## src/rtl/lf_adder_share_arb.sv

```systemverilog
`default_nettype none
// +----------------------------------------------------------------------------+
// | Module      : lf_adder_share_arb (with helper Ladner_Fischer_Exact)        |
// | Description : Round-robin arbiter that shares one exact 16-bit Ladner-     |
// |               Fischer prefix adder among NREQ requesters. It supports      |
// |               locked multi-word carry chains and a single-entry result     |
// |               buffer with valid/ready handshaking.                         |
// | Options     : `define LF_ARB_STATS_EN adds per-requester grant counters    |
// |               and the stat_sel / stat_count ports.                         |
// | Revision    : 1.0 - initial release                                        |
// +----------------------------------------------------------------------------+

// Exact 16-bit Ladner-Fischer prefix adder. The carry-in is folded into bit 0's
// generate term. Bit 16 of the result is the carry-out.
module Ladner_Fischer_Exact (
    input  logic [15:0] a_i,
    input  logic [15:0] b_i,
    input  logic        cin_i,
    output logic [16:0] sum_o
);
    // Prefix tree: at level l, each bit with bit l of its index set absorbs the
    // group (G,P) of the last bit of the preceding 2^l-aligned half block.
    always_comb begin
        logic [15:0] g0;
        logic [15:0] p0;
        logic [15:0] gg;
        logic [15:0] pp;
        logic [15:0] gn;
        logic [15:0] pn;
        int          j;
        g0    = a_i & b_i;
        p0    = a_i ^ b_i;
        gg    = g0;
        gg[0] = g0[0] | (p0[0] & cin_i);
        pp    = p0;
        gn    = gg;
        pn    = pp;
        j     = 0;
        for (int l = 0; l < 4; l++) begin
            gn = gg;
            pn = pp;
            for (int i = 0; i < 16; i++) begin
                if (((i >> l) & 1) == 1) begin
                    j     = ((i >> l) << l) - 1;
                    gn[i] = gg[i] | (pp[i] & gg[j]);
                    pn[i] = pp[i] & pp[j];
                end
            end
            gg = gn;
            pp = pn;
        end
        sum_o     = '0;
        sum_o[0]  = p0[0] ^ cin_i;
        for (int i = 1; i < 16; i++) begin
            sum_o[i] = p0[i] ^ gg[i-1];
        end
        sum_o[16] = gg[15];
    end
endmodule

module lf_adder_share_arb #(
    parameter int NREQ = 4,
    parameter int IDW  = 2
) (
    input  logic                 clk,
    input  logic                 rst,
    input  logic [NREQ-1:0]      req,
    input  logic [NREQ-1:0]      req_chain,
    input  logic [NREQ*16-1:0]   req_a,
    input  logic [NREQ*16-1:0]   req_b,
    input  logic [NREQ-1:0]      req_cin,
    output logic [NREQ-1:0]      ack,
    output logic                 rsp_valid,
    input  logic                 rsp_ready,
    output logic [16:0]          rsp_sum,
    output logic [IDW-1:0]       rsp_id,
    output logic                 locked,
    output logic [IDW-1:0]       lock_owner
`ifdef LF_ARB_STATS_EN
    ,
    input  logic [IDW-1:0]       stat_sel,
    output logic [15:0]          stat_count
`endif
);
    typedef enum logic [0:0] {
        S_UNLOCKED = 1'b0,
        S_LOCKED   = 1'b1
    } lock_state_t;

    lock_state_t     state_q, state_d;
    logic [IDW-1:0]  owner_q, owner_d;
    logic [IDW-1:0]  rr_q, rr_d;
    logic [15:0]     a_q, b_q;
    logic            cin_q;
    logic [IDW-1:0]  id_q;
    logic            valid_q;

    logic [NREQ-1:0] eligible;
    logic [IDW-1:0]  win;
    logic            any_elig;
    logic            accept;
    logic [15:0]     a_sel, b_sel;
    logic [16:0]     add_sum;
    logic            carry_q;

    // The operand register doubles as the result buffer: the adder output is
    // stable whenever the operands are held.
    Ladner_Fischer_Exact u_adder (
        .a_i   (a_q),
        .b_i   (b_q),
        .cin_i (cin_q),
        .sum_o (add_sum)
    );

    // Carry-out of the most recently accepted op. The operands of that op
    // stay registered until the next accept, so no separate flop is needed.
    assign carry_q = add_sum[16];

    // Eligibility mask, rotating priority search from rr_q, and operand mux.
    always_comb begin
        int idx;
        eligible = req;
        if (state_q == S_LOCKED) begin
            eligible = '0;
            eligible[owner_q] = req[owner_q];
        end
        win      = '0;
        any_elig = 1'b0;
        for (int k = 0; k < NREQ; k++) begin
            idx = int'(rr_q) + k;
            if (idx >= NREQ) idx = idx - NREQ;
            if (!any_elig && eligible[idx]) begin
                any_elig = 1'b1;
                win      = IDW'(idx);
            end
        end
        a_sel = '0;
        b_sel = '0;
        for (int i = 0; i < NREQ; i++) begin
            if (win == IDW'(i)) begin
                a_sel = req_a[16*i +: 16];
                b_sel = req_b[16*i +: 16];
            end
        end
        accept = (!valid_q || rsp_ready) && any_elig && !rst;
        ack    = '0;
        if (accept) ack[win] = 1'b1;
    end

    // Lock FSM next state and round-robin pointer update.
    always_comb begin
        state_d = state_q;
        owner_d = owner_q;
        rr_d    = rr_q;
        if (accept) begin
            if (state_q == S_UNLOCKED) begin
                rr_d = (int'(win) == NREQ - 1) ? '0 : win + 1'b1;
                if (req_chain[win]) begin
                    state_d = S_LOCKED;
                    owner_d = win;
                end
            end else if (!req_chain[win]) begin
                state_d = S_UNLOCKED;
                owner_d = '0;
            end
        end
    end

    // State, pointer and operand/result-buffer registers.
    always_ff @(posedge clk) begin
        if (rst) begin
            state_q <= S_UNLOCKED;
            owner_q <= '0;
            rr_q    <= '0;
            a_q     <= '0;
            b_q     <= '0;
            cin_q   <= 1'b0;
            id_q    <= '0;
            valid_q <= 1'b0;
        end else begin
            state_q <= state_d;
            owner_q <= owner_d;
            rr_q    <= rr_d;
            if (accept) begin
                a_q     <= a_sel;
                b_q     <= b_sel;
                cin_q   <= (state_q == S_LOCKED) ? carry_q : req_cin[win];
                id_q    <= win;
                valid_q <= 1'b1;
            end else if (rsp_ready) begin
                valid_q <= 1'b0;
            end
        end
    end

    assign rsp_valid  = valid_q;
    assign rsp_sum    = add_sum;
    assign rsp_id     = id_q;
    assign locked     = (state_q == S_LOCKED);
    assign lock_owner = owner_q;

`ifdef LF_ARB_STATS_EN
    logic [15:0] cnt_q [NREQ];

    // Saturating per-requester grant counters.
    always_ff @(posedge clk) begin
        if (rst) begin
            for (int i = 0; i < NREQ; i++) cnt_q[i] <= '0;
        end else begin
            for (int i = 0; i < NREQ; i++) begin
                if (ack[i] && (cnt_q[i] != 16'hFFFF)) cnt_q[i] <= cnt_q[i] + 16'd1;
            end
        end
    end

    // Counter readback; out-of-range selects return zero.
    always_comb begin
        stat_count = '0;
        for (int i = 0; i < NREQ; i++) begin
            if (stat_sel == IDW'(i)) stat_count = cnt_q[i];
        end
    end
`endif
endmodule
`default_nettype wire

```

## config.mk

```make
export PLATFORM = asap7
export DESIGN_NAME = lf_adder_share_arb
export DESIGN_NICKNAME = d
export VERILOG_FILES = /design/src/rtl/lf_adder_share_arb.sv
export SDC_FILE = /design/constraint.sdc
export NUM_CORES = 1
export LEC_CHECK = 0
export ABC_AREA = 1
export BUFFER_PORTS_ARGS = -buffer_cell BUFx2_ASAP7_75t_R
export CAP_MARGIN = 20
export CELL_PAD_IN_SITES_DETAIL_PLACEMENT = 2
export CELL_PAD_IN_SITES_GLOBAL_PLACEMENT = 2
export CORE_ASPECT_RATIO = 2
export CORE_MARGIN = 1
export CORE_UTILIZATION = 34
export CORNER = BC
export CTS_BUF_LIST = BUFx4_ASAP7_75t_R
export DETAILED_ROUTE_END_ITERATION = 7
export GPL_ROUTABILITY_DRIVEN = 0
export MAX_ROUTING_LAYER = M5
export PLACE_DENSITY_LB_ADDON = 0.1
export SKIP_LAST_GASP = 1
export SLEW_MARGIN = 20
export SYNTH_ARGS = -nofsm -noshare
export SYNTH_HDL_FRONTEND = slang
export SYNTH_SLANG_ARGS = --single-unit
```

## constraint.sdc

```tcl
# times in ps, capacitances in fF
create_clock -name clk -period 620 [get_ports clk]
set_input_delay 93 -clock clk [delete_from_list [all_inputs] [get_ports clk]]
set_output_delay 93 -clock clk [all_outputs]
set_load 5 [all_outputs]
```

# Word-level counts from Yosys, hierarchy flattened
# Cells that the tools add are included.
dict set report word_totals {
  regBits 41
  latch_bits 0
  mem_bits_rw 0
  mem_bits_ro 0
  inputBits 143
  elab_cells 206
  n_memories 0
}
dict set report classes {
  add_sub_neg 8
  multipliers 0
  div 0
  magnitude_cmp 12
  eq_ne 5
  shift 0
  muxes 52
  n_bitwise 103
  n_reduce_logical 18
}
# op count
set ops {}
lappend ops {{32-bit by 4-bit less-than comparator with 1-bit output, second input constant} 4}
lappend ops {{16-bit 2-to-1 mux} 8}
lappend ops {{32-bit 2-to-1 mux} 4}
lappend ops {{1-bit bitwise AND} 50}
lappend ops {{1-bit bitwise OR} 33}
lappend ops {{1-bit 2-to-1 mux} 21}
lappend ops {{16-bit bitwise AND} 1}
lappend ops {{2-bit 2-to-1 mux} 8}
lappend ops {{1-bit bitwise XOR} 16}
lappend ops {{16-bit bitwise XOR} 1}
lappend ops {{1-bit binary-select mux with 2-bit select} 7}
lappend ops {{3-bit by 3-bit subtractor with 4-bit output, second input constant} 3}
lappend ops {{3-bit >= comparator, second input constant} 3}
lappend ops {{4-bit 2-to-1 mux} 2}
lappend ops {{1-bit logical AND} 7}
lappend ops {{2-bit by 2-bit adder with 3-bit output, second input constant} 2}
lappend ops {{2-bit by 3-bit less-than comparator with 1-bit output, second input constant} 2}
lappend ops {{1-bit zero test} 5}
lappend ops {{4-bit bitwise AND} 1}
lappend ops {{1-bit demux with 2-bit select} 2}
lappend ops {{2-bit by 1-bit == test with 1-bit output, second input constant} 2}
lappend ops {{2-bit == test, second input constant} 2}
lappend ops {{2-bit by 1-bit >= comparator with 1-bit output, second input constant} 2}
lappend ops {{2-bit nonzero test} 2}
lappend ops {{10 further kinds} 10}

# Logic depth before layout (Yosys ltp)
# Gate-level depths: netlist (run 1).
dict set report logic_depth {
  ltp_word 24
  ltp_mapped 18
}

# By module
# Synthesis (run 1) repeated with hierarchy kept, for this count alone.
dict set report unflattened {
  cells_unflattened 487
  area_unflattened_um2 59.239
}
# module n_inst cells_each area_per_inst_um2 seq_area_each_um2
set by_module_without_submodules {}
lappend by_module_without_submodules {lf_adder_share_arb 1 368 46.554 11.956}
lappend by_module_without_submodules {Ladner_Fischer_Exact 1 119 12.685 0.000}

# Least setup slack after synthesis (run 1)
# Ideal clock, no wire load.
dict set report synth_timing {
  kind {flip-flop to output port}
  from {register b_q[0]}
  to {output port rsp_sum[10]}
  arrival_ps 281.8
  t_required_ps 527.0
  setup_slack_ps 245.2
  path_stages_with_launch 11
  n_path_buf 0
  path_cell_list {DFFHQNx1 -> INVx1 -> FAx1 -> INVx1 -> FAx1 -> OAI22x1 -> OA21x2 -> AO21x1 -> INVx1 -> OA21x2 -> FAx1}
}
dict set report synth_between {
  elab_chain_len 12
  elab_cells_between_ends 13
  cone_classes {bitwise: 13}
}
# item line_no
set synth_rtl {}
lappend synth_rtl {{from (decl)} 93} ;# logic [15:0] a_q, b_q;
lappend synth_rtl {{from (signal assigned)} 186} ;# b_q <= b_sel;
lappend synth_rtl {{16-bit bitwise XOR} 32} ;# p0 = a_i ^ b_i;
lappend synth_rtl {{1-bit bitwise AND} 34} ;# gg[0] = g0[0] | (p0[0] & cin_i);
lappend synth_rtl {{1-bit bitwise OR *} 34}
lappend synth_rtl {{1-bit bitwise AND *} 45} ;# gn[i] = gg[i] | (pp[i] & gg[j]);
lappend synth_rtl {{1-bit bitwise OR *} 45}
lappend synth_rtl {{1-bit bitwise AND *} 45}
lappend synth_rtl {{1-bit bitwise OR *} 45}
lappend synth_rtl {{1-bit bitwise AND *} 45}
lappend synth_rtl {{1-bit bitwise OR *} 45}
lappend synth_rtl {{1-bit bitwise AND *} 45}
lappend synth_rtl {{1-bit bitwise OR *} 45}
lappend synth_rtl {{1-bit bitwise XOR *} 55} ;# sum_o[i] = p0[i] ^ gg[i-1];
lappend synth_rtl {{to (decl)} 75} ;# output logic [16:0] rsp_sum,
# Every way passes the cells marked *; elsewhere a longest branch is shown, timed or not.

# Worst setup path in the final report (run 1)
dict set report layout_timing {
  from {register rr_q[0]}
  to {output port ack[3]}
}
dict set report layout_between {
  elab_chain_len 20
  elab_cells_between_ends 49
  cone_classes {add/sub: 7; order compare: 6; mux: 27; reduce/logical: 9}
}
# item line_no
set layout_rtl {}
lappend layout_rtl {{from (decl)} 92} ;# logic [IDW-1:0] rr_q, rr_d;
lappend layout_rtl {{from (signal assigned)} 183} ;# rr_q <= rr_d;
lappend layout_rtl {{parallel branches: the longest is 19 deep, another holds 3-bit by 3-bit subtractor with 4-bit output} n/a}
lappend layout_rtl {{4-bit 2-to-1 mux *} 147} ;# if (accept) ack[win] = 1'b1;
lappend layout_rtl {{to (decl)} 72} ;# output logic [NREQ-1:0] ack,
# Mark *: on every way between the ends. The select of a mux whose other input is x is not followed.

==> results of run 1 <==
==> stage by stage <==
stage / utilization, % / total power, mW / instances / hold slack [ps]
2_1_floorplan: - / 1.13 / 407 / 34.0
3_3_place_gp: 42.7 / 1.23 / 684 / 35.0
3_5_place_dp: 42.7 / 1.24 / 684 / 35.1
4_1_cts: 43.2 / 1.30 / 692 / 35.3
5_1_grt: 43.2 / 1.34 / 692 / 36.5
6_report: 43.2 / 1.29 / 692 / 35.0
==> flip-flops by register name, indices dropped and copies added, names as in the netlist <==
name / flops
a_q: 16
b_q: 16
cin_q: 1
lock_owner: 2
locked: 1
rr_q: 2
rsp_id: 2
rsp_valid: 1
==> worst max-delay path by stage <==
stage                     cells past startpoint     endpoint            startpoint
final                                        10       ack[3]  rr_q[0]$_SDFFE_PP0P_
after global routing                         10       ack[3]  rr_q[0]$_SDFFE_PP0P_
after CTS                                    10       ack[3]  rr_q[0]$_SDFFE_PP0P_
after detailed placement                     10       ack[3]  rr_q[0]$_SDFFE_PP0P_
after global placement                       10       ack[1]  rr_q[0]$_SDFFE_PP0P_
after floorplan                              10  rsp_sum[10]   b_q[0]$_SDFFE_PP0P_
==> report_power, final <==
group | switching (mW) | total, mW | internal, mW
combinational | 0.563 | 0.983 | 0.421
sequential | 0.0683 | 0.245 | 0.176
clock | 0.0339 | 0.0585 | 0.0246
total | 0.665 | 1.29 | 0.622
==> layout make-up <==
cell class | instances | area [µm²]
clock buffers | 6 | 0.612
well taps | 132 | 3.85
inverters | 47 | 2.58
flip-flops and latches | 41 | 12.0
multi-input cells | 294 | 37.8
clock inverters | 2 | 0.131
fillers | 1065 | 91.3
repair buffers | 170 | 12.4
==> worst reg2reg max path: cells and delay by family, from the launching register on <==
kind                   cells  stage delay [ps]
buffers and inverters      4              146
AOI/OAI and AO/OA          2               42
DFF                        1               83
and+or+nand+nor            6              140
==> cells by family (layout without fill, tap and decap cells) <==
logic type	count (synthesis)	after routing	share of synthesized area, %
AO/OA/AOI/OAI	184	184	41.5
AND/OR/NAND/NOR	74	74	15.7
buffers and inverters	72	225	10.7
flip-flops	41	41	21.4
XOR/XNOR	22	22	6.35
adder cells (fa/ha/maj)	14	14	4.34
==> per-layer routing <==
metal / track usage, % / vias up / wire length (µm)
M7: - / - / 0
M6: - / 0 / 0
M5: 4.51 / 0 / 131
M4: 2.15 / 102 / 91
M3: 23.5 / 223 / 990
M2: 15.4 / 2356 / 524
M1: - / 1720 / -
==> Yosys cell counts (all sizes together) <==
| cell | n | share of area (%) |
|---|---|---|
| OA211 | 1 | 0.21 |
| AOI22 | 2 | 0.52 |
| FA | 8 | 2.9 |
| AO22 | 65 | 16 |
| XNOR2 | 7 | 2.0 |
| OR3 | 2 | 0.31 |
| DFFHQN | 41 | 21 |
| NAND3 | 12 | 3.7 |
| AND2 | 10 | 1.7 |
| OAI21 | 83 | 17 |
| XOR2 | 15 | 4.3 |
| OAI22 | 1 | 0.26 |
| INV | 47 | 4.6 |
| AOI211 | 2 | 0.63 |
| MAJ | 6 | 1.4 |
| NOR2 | 26 | 5.3 |
| OA21 | 5 | 0.92 |
| NOR3 | 2 | 0.58 |
| AOI221 | 1 | 0.37 |
| AOI21 | 17 | 3.6 |
| AO221 | 1 | 0.26 |
| AND3 | 5 | 0.78 |
| NAND2 | 17 | 3.3 |
| BUF | 25 | 6.1 |
| AO21 | 6 | 0.94 |
==> impl_metrics.csv, run 1 <==
group,metric,value,unit
timing,maxSlewHeadroom,55.2,%
die,floorplan.die.height,20.1,µm
global_route,grt_first_pass_wirelength,2610,µm
hold_path,min_path_cells,1,
finish,area_growth,24.4,%
timing,tightestPinTransition,144,ps
clocking,cts_setup_buffers,0,
global_route,grt_usage,12.4,%
setup_path,worst_r2r_endpoint,"rr_q[1]$_SDFFE_PP0P_",
setup_path,worstPathMaxFanout,16,
setup_path,regToRegStartpoint,"rr_q[0]$_SDFFE_PP0P_",
placement,dpl.hpwl,1440,µm
clocking,cts_made_buffers,5,
detailed_routing,drcViolationCount,0,
timing,finalClockSkew,3.69,ps
global_route,overflow,0,
die,start_util,34.7,%
clocking,clk-insertion-delay-late,43,ps
placement,count_of_input_and_output_buffers,169,
setup_path,timing.critical_path.from_type,"register",
detailed_routing,post_drt_wl_per_cell,2.51,µm
status,outcome,"completed",
timing,finalMaxSlewViolations,0,
setup_path,worst-endpoint-required,527,ps
setup_path,path_class,"register to output port",
timing,report.final.hold_viol_count,0,
synthesis,yosysWarnings,1,
setup_path,count_of_cells_along_the_worst_register_to_register_path,12,
finish,final_net_count,710,
timing,period_minus_slack,474,ps
hold_path,hold-path-endpoint,"a_q[1]$_SDFFE_PP0P_",
synthesis,ys_types,41,
global_route,first_global_vias,4794,
placement,placement.setup.worst_slack,195,ps
clocking,cts_repair_resize_count,0,
finish,drive_above_1_share,52.7,%
setup_path,critical_path_sink_type,"output port",
synthesis,ys_seq_area_share,21.4,%
synthesis,synthCells,407,
setup_path,regToRegSetupSlack,211,ps
detailed_routing,dr.first_iter.drc_count,79,
setup_path,cpMaxStageDelayCell,"DFFHQNx1",
die,boundaryPins,170,
setup_path,kind_of_cell_adding_the_most_delay_to_the_critical_path,"simple AND/OR/NAND/NOR gates",
clocking,htreeDepth,2,
timing,timing.final.ws_setup,146,ps
hold_path,hold_path_class,"register to register",
setup_path,critPathMaxStageDelay,83,ps
detailed_routing,vias,4401,
timing,layout_worst_path_cycle_share,76.4,%
die,dieWidth,11.1,µm
global_route,pin_count_of_the_biggest_net_entering_global_routing,35,
detailed_routing,vias_per_cell,6.36,
synthesis,syn_area,55.8,µm²
clocking,holdBufCountCts,0,
finish,antenna-diode-count,0,
clocking,numClockSinks,41,
setup_path,timing.critical_path.buf_inv,4,
hold_path,worstHoldStart,"a_q[1]$_SDFFE_PP0P_",
timing,setup-violations-final,0,
run,timing.max_cap.violations,0,
setup_path,timing.critical_path.cells,"INVx2, NAND2x1, NAND2x2, NAND2x2, INVx3, AND2x2, OR3x1, INVx2, AND3x1, BUFx2",
setup_path,arrival,381,ps
timing,grt_setup_unrepaired,"no",
synthesis,synth_area_per_cell,0.137,µm²
pwr,vdd.ir_drop.worst,3.26,mV
pwr,leakagePower,39.0,nW
pwr,power.density,18500,nW/µm²
clocking,cts.clk_slew.worst_paths,20,ps
detailed_routing,wirelength,1740,µm
clocking,ctsLongestPathBuffers,2,
placement,dpl-instance-area,68.6,µm²
detailed_routing,drtPass1Iterations,3,
clocking,tritoncts,"built",
synthesis,postSynthRegisterBits,41,
timing,achievable-frequency,2.11,GHz
finish,layout_commonest_cell,"BUFx2",
finish,most-common-layout-cells,"BUFx2 (169), OAI21x1 (83), AO22x2 (44)",
synthesis,synth_nets,558,
detailed_routing,antenna_violating_nets_post_route,0,
clocking,ctsRootBufferMaster,"BUFx4",
die,core_area,161,µm²
die,num_rows,66,
timing,fin_tns_setup,0,ps
die,die_area,222,µm²
finish,fin_area,69.4,µm²
Note: power is estimated with default switching activity, not from simulation.
==> run 2: changes to the inputs <==
--- a/config.mk
+++ b/config.mk
@@ -12,7 +12,7 @@
 export CELL_PAD_IN_SITES_GLOBAL_PLACEMENT = 2
 export CORE_ASPECT_RATIO = 2
 export CORE_MARGIN = 1
-export CORE_UTILIZATION = 34
+export CORE_UTILIZATION = 32
 export CORNER = BC
 export CTS_BUF_LIST = BUFx4_ASAP7_75t_R
 export DETAILED_ROUTE_END_ITERATION = 7
==> constraint.sdc (replaced) <==
# times in ps, capacitances in fF
create_clock -name clk -period 490 [get_ports clk]
set_input_delay 73.5 -clock clk [delete_from_list [all_inputs] [get_ports clk]]
set_output_delay 73.5 -clock clk [all_outputs]
set_load 5 [all_outputs]
==> run 2 against run 1 <==
Non-clock buffer count is 1 higher; hold slack about the same; first-iteration DRC count fell by 42%; utilization fell by 2.3 points; critical path type unchanged; largest power group unchanged.
==> impl_metrics.csv, run 2 (synthesized netlist as in run 1, its figures left out) <==
group,metric,value,unit
detailed_routing,post_drt_wl_per_cell,2.49,µm
timing,tightestPinTransition,155,ps
detailed_routing,vias,4402,
die,core_area,171,µm²
die,die_area,234,µm²
run,timing.max_cap.violations,0,
timing,fin_tns_setup,0,ps
timing,timing.final.ws_setup,45.3,ps
detailed_routing,m4RoutedLength,104,µm
die,floorplan.die.height,20.7,µm
finish,utilization,40.8,%
clocking,tritoncts,"built",
setup_path,worstPathMaxFanout,19,
setup_path,path_class,"register to output port",
pwr,power.density,23400,nW/µm²
die,num_rows,68,
global_route,grt_first_pass_wirelength,2620,µm
hold_path,hold_path_class,"register to register",
pwr,vdd.ir_drop.worst,4.81,mV
detailed_routing,drcViolationCount,0,
detailed_routing,m3_length,991,µm
timing,layout_worst_path_cycle_share,90.8,%
detailed_routing,routedLengthm2,519,µm
timing,period_minus_slack,445,ps
clocking,cts_setup_buffers,0,
die,dieWidth,11.3,µm
setup_path,worst-endpoint-required,417,ps
detailed_routing,dr.first_iter.drc_count,46,
pwr,leakagePower,39.2,nW
status,outcome,"completed",
die,start_util,32.7,%
clocking,cts.clk_slew.worst_paths,19,ps
global_route,overflow,0,
placement,count_of_input_and_output_buffers,169,
clocking,cts_repair_resize_count,0,
detailed_routing,antenna_violating_nets_post_route,0,
timing,report.final.hold_viol_count,0,
placement,dpl.hpwl,1440,µm
global_route,first_global_vias,4834,
clocking,htreeDepth,2,
timing,grt_setup_unrepaired,"no",
die,boundaryPins,170,
finish,drive_above_1_share,52.8,%
finish,layout_commonest_cell,"BUFx2",
finish,most-common-layout-cells,"BUFx2 (169), OAI21x1 (83), AO22x2 (44)",
clocking,numClockSinks,41,
placement,placement.setup.worst_slack,98.7,ps
finish,final_net_count,711,
timing,maxSlewHeadroom,51.4,%
finish,biggestRegsByFlops,"a_q x16, b_q x16",
setup_path,arrival,371,ps
timing,finalMaxSlewViolations,0,
clocking,ctsRootBufferMaster,"BUFx4",
finish,fillers,1117,
finish,antenna-diode-count,0,
setup_path,timing.critical_path.from_type,"register",
finish,area_growth,24.9,%
clocking,holdBufCountCts,0,
detailed_routing,drtPass1Iterations,2,
clocking,ctsLongestPathBuffers,2,
global_route,grt_usage,11.9,%
clocking,clk-insertion-delay-late,43,ps
clocking,cts_made_buffers,5,
global_route,pin_count_of_the_biggest_net_entering_global_routing,35,
detailed_routing,vias_per_cell,6.32,
timing,achievable-frequency,2.25,GHz
timing,finalClockSkew,3.29,ps
timing,setup-violations-final,0,
detailed_routing,wirelength,1730,µm
setup_path,critical_path_sink_type,"output port",
-- run 2: path summary, 6_finish.rpt --
| check | start | end | slack (ps) | cells after the start |
|---|---|---|---|---|
| worst max register to register | locked$_SDFFE_PP0P_ | rr_q[1]$_SDFFE_PP0P_ | 115 | 12 |
| worst min-delay path | b_q[1]$_SDFFE_PP0P_ | b_q[1]$_SDFFE_PP0P_ | 35 | 1 |
| worst max-delay path | locked$_SDFFE_PP0P_ | ack[1] | 45 | 10 |
| worst min register to register | b_q[1]$_SDFFE_PP0P_ | b_q[1]$_SDFFE_PP0P_ | 35 | 1 |
-- run 2: final cells by class --
type | instances | area (µm²) | share of cell area, %
multi-input combinational | 294 | 37.8 | 54.3
sequential | 41 | 12.0 | 17.2
tap | 136 | 3.97 | 5.70
clock inverter | 2 | 0.131 | 0.188
inverter | 47 | 2.58 | 3.71
timing repair buffer | 171 | 12.6 | 18.0
clock buffer | 6 | 0.612 | 0.880
-- run 2: per-stage QoR --
stage | cells | hold slack [ps] | area [µm²] | total power [mW]
floorplan | 407 | 34.0 | 55.8 | 1.43
global placement | 689 | 34.9 | 68.9 | 1.57
detailed placement | 689 | 35.3 | 68.9 | 1.58
CTS | 697 | 35.4 | 69.6 | 1.65
global route | 697 | 36.4 | 69.6 | 1.70
finish | 697 | 35.0 | 69.6 | 1.63
-- run 2: critical path: stages (launching register included) --
cell	delay [ps]
DFFHQNx1	82
AOI21x1	29
OAI21x1	23
NAND2x2	9
NAND2x2	17
INVx3	8
AND2x2	16
OR3x1	35
INVx2	44
AND3x1	25
BUFx2	20
-- run 2: routing by layer --
metal | GRT usage (%) | part of all wire [%]
M3 | 22.3 | 57
M4 | 2.07 | 6.0
M2 | 15.2 | 30
M7 | - | 0
M6 | - | 0
M5 | 3.95 | 6.9
-- run 2: where the power goes --
group / internal [mW] / total, mW / switching (mW)
Clock: 0.0311 / 0.0748 / 0.0437
Sequential: 0.223 / 0.304 / 0.0812
Combinational: 0.533 / 1.25 / 0.720
Total: 0.787 / 1.63 / 0.845
==> run 3: changes to the inputs <==
--- a/config.mk
+++ b/config.mk
@@ -11,8 +11,8 @@
 export CELL_PAD_IN_SITES_DETAIL_PLACEMENT = 2
 export CELL_PAD_IN_SITES_GLOBAL_PLACEMENT = 2
 export CORE_ASPECT_RATIO = 2
-export CORE_MARGIN = 1
-export CORE_UTILIZATION = 32
+export CORE_MARGIN = 1.5
+export CORE_UTILIZATION = 29
 export CORNER = BC
 export CTS_BUF_LIST = BUFx4_ASAP7_75t_R
 export DETAILED_ROUTE_END_ITERATION = 7
==> constraint.sdc (replaced) <==
# times in ps, capacitances in fF
create_clock -name clk -period 370 [get_ports clk]
set_input_delay 55.5 -clock clk [delete_from_list [all_inputs] [get_ports clk]]
set_output_delay 55.5 -clock clk [all_outputs]
set_load 5 [all_outputs]
==> run 3 against run 2 <==
First-iteration DRC count rose by 63%; hold slack worse by 10 ps; critical path depth rose by 3; largest cell class unchanged.
==> impl_metrics.csv, run 3 (synthesized netlist as in run 1, its figures left out) <==
group,metric,value,unit
finish,utilization,37.6,%
detailed_routing,drtPass1Iterations,3,
finish,drive_above_1_share,55.0,%
placement,count_of_input_and_output_buffers,169,
status,outcome,"completed",
setup_path,cpMaxStageDelayCell,"DFFHQNx1",
clocking,clk-insertion-delay-late,44,ps
timing,report.final.hold_viol_count,0,
timing,tightestPinTransition,103,ps
finish,total_area_of_sequential_cells,12.0,µm²
setup_path,worstPathMaxFanout,3,
clocking,ctsLongestPathBuffers,2,
setup_path,critical_path_sink_type,"output port",
die,floorplan.die.height,22.6,µm
global_route,overflow,0,
global_route,first_global_vias,4811,
die,num_rows,72,
clocking,ctsRootBufferMaster,"BUFx4",
die,core_area,190,µm²
timing,finalClockSkew,2.69,ps
timing,grt_setup_unrepaired,"yes",
pwr,power.share.switching,51.4,%
setup_path,worst-endpoint-required,315,ps
clocking,holdBufCountCts,0,
finish,multi_input_comb_area,37.8,µm²
global_route,pin_count_of_the_biggest_net_entering_global_routing,35,
pwr,power.sequential.fraction,17.9,%
setup_path,timing.critical_path.cells,"INVx1, FAx1, INVx1, FAx1, BUFx3, OAI22x1, OA21x2, AO21x2, AOI21x1, OAI21x1, MAJx2, XOR2x2, BUFx3",
finish,final_net_count,727,
timing,maxSlewHeadroom,67.9,%
timing,setup-violations-final,0,
finish,area_growth,28.2,%
pwr,power.internal,1.07,mW
timing,achievable-frequency,2.78,GHz
global_route,grt_first_pass_wirelength,2780,µm
detailed_routing,dr.first_iter.drc_count,75,
detailed_routing,vias,4441,
pwr,power_frac_comb,77.6,%
clocking,cts.clk_slew.worst_paths,20,ps
hold_path,hold_path_class,"input pin to register",
detailed_routing,post_drt_wl_per_cell,2.68,µm
pwr,leakagePower,41.5,nW
setup_path,timing.critical_path.from_type,"register",
pwr,netSwitchingPower,1.13,mW
setup_path,critPathMaxStageDelay,41,ps
timing,worst_hold_slack,25.0,ps
finish,antenna-diode-count,0,
die,start_util,29.3,%
placement,place.detailed.instances,702,
clocking,cts_made_buffers,5,
die,boundaryPins,170,
detailed_routing,vias_per_cell,6.17,
die,die_area,289,µm²
pwr,vdd.ir_drop.worst,5.18,mV
finish,fin_area,71.5,µm²
finish,most-common-layout-cells,"BUFx2 (167), OAI21x1 (83), AO22x2 (44)",
timing,period_minus_slack,360,ps
die,dieWidth,12.8,µm
setup_path,arrival,305,ps
timing,finalMaxSlewViolations,0,
detailed_routing,antenna_violating_nets_post_route,0,
global_route,grt_usage,10.4,%
finish,layout_commonest_cell,"BUFx2",
finish,final-instance-count-excl-fill,720,
pwr,power.density,30700,nW/µm²
timing,layout_worst_path_cycle_share,97.3,%
placement,dpl-instance-area,69.7,µm²
finish,fillers,1169,
clocking,htreeDepth,2,
clocking,tritoncts,"built",
clocking,numClockSinks,41,
detailed_routing,wirelength,1930,µm
run,timing.max_cap.violations,0,
finish,biggestRegsByFlops,"a_q x16, b_q x16",
setup_path,path_class,"register to output port",
pwr,clock_power_share,4.5,%
placement,dpl.hpwl,1590,µm
detailed_routing,drcViolationCount,0,
## run 3: timing repair
action                                  4_1_cts  5_1_grt
endpoints found under the setup margin       10        8
gates resized for setup                       6        3
setup buffers                                 6        5
pin swaps                                     4        4
## run 3: metal layers
layer | track usage (%) | share of wire, % | wire [µm] | up-vias
M5 | 3.93 | 7.3 | 141 | 0
M6 | - | 0 | 0 | 0
M2 | 13.0 | 30 | 586 | 2380
M3 | 18.7 | 55 | 1060 | 221
M4 | 2.75 | 7.5 | 145 | 88
M7 | - | 0 | 0 | -
M1 | - | - | - | 1752
## run 3: power by group through the flow
stage | combinational, mW | sequential (mW) | clock, mW
2_1_floorplan | 1.51 | 0.383 | 0
3_3_place_gp | 1.68 | 0.411 | 0
3_5_place_dp | 1.69 | 0.413 | 0
4_1_cts | 1.70 | 0.406 | 0.100
5_1_grt | 1.79 | 0.400 | 0.105
6_report | 1.70 | 0.394 | 0.0981
## run 3: area by class of cell
cell class | count | area share, %
inverters | 47 | 3.67
clock buffers | 6 | 0.857
multi-input cells | 294 | 52.9
flip-flops and latches | 41 | 16.8
well taps | 144 | 5.87
clock inverters | 1 | 0.0816
repair buffers | 187 | 19.8
## run 3: stage by stage
| stage | TNS, ps | power [mW] | setup WS [ps] |
|---|---|---|---|
| final | 0 | 2.20 | 9.88 |
| after floorplan | 0 | 1.89 | 32.7 |
| after global placement | 0 | 2.09 | 26.5 |
| after CTS | 0 | 2.21 | 1.17 |
| after global routing | -3.14 | 2.29 | -3.14 |
| after detailed placement | 0 | 2.10 | 24.3 |
## run 3: worst paths after layout
kind                             from                          to  slack [ps]  cells past startpoint
setup reg to reg  locked$_SDFFE_PP0P_         a_q[6]$_SDFFE_PP0P_          44                     14
hold / removal                    rst  lock_owner[0]$_SDFFE_PP0P_          25                      2
setup / recovery  a_q[0]$_SDFFE_PP0P_                 rsp_sum[15]          10                     13
hold reg to reg   a_q[1]$_SDFFE_PP0P_         a_q[1]$_SDFFE_PP0P_          35                      1
## run 3: critical path, delay by kind of cell, from the launching register on
kind | cells | cell delay (ps)
flip-flops | 1 | 41
AO/OA/AOI/OAI | 5 | 79
buffers and inverters | 4 | 59
XOR/XNOR | 1 | 23
adder cells (fa/ha/maj) | 3 | 55
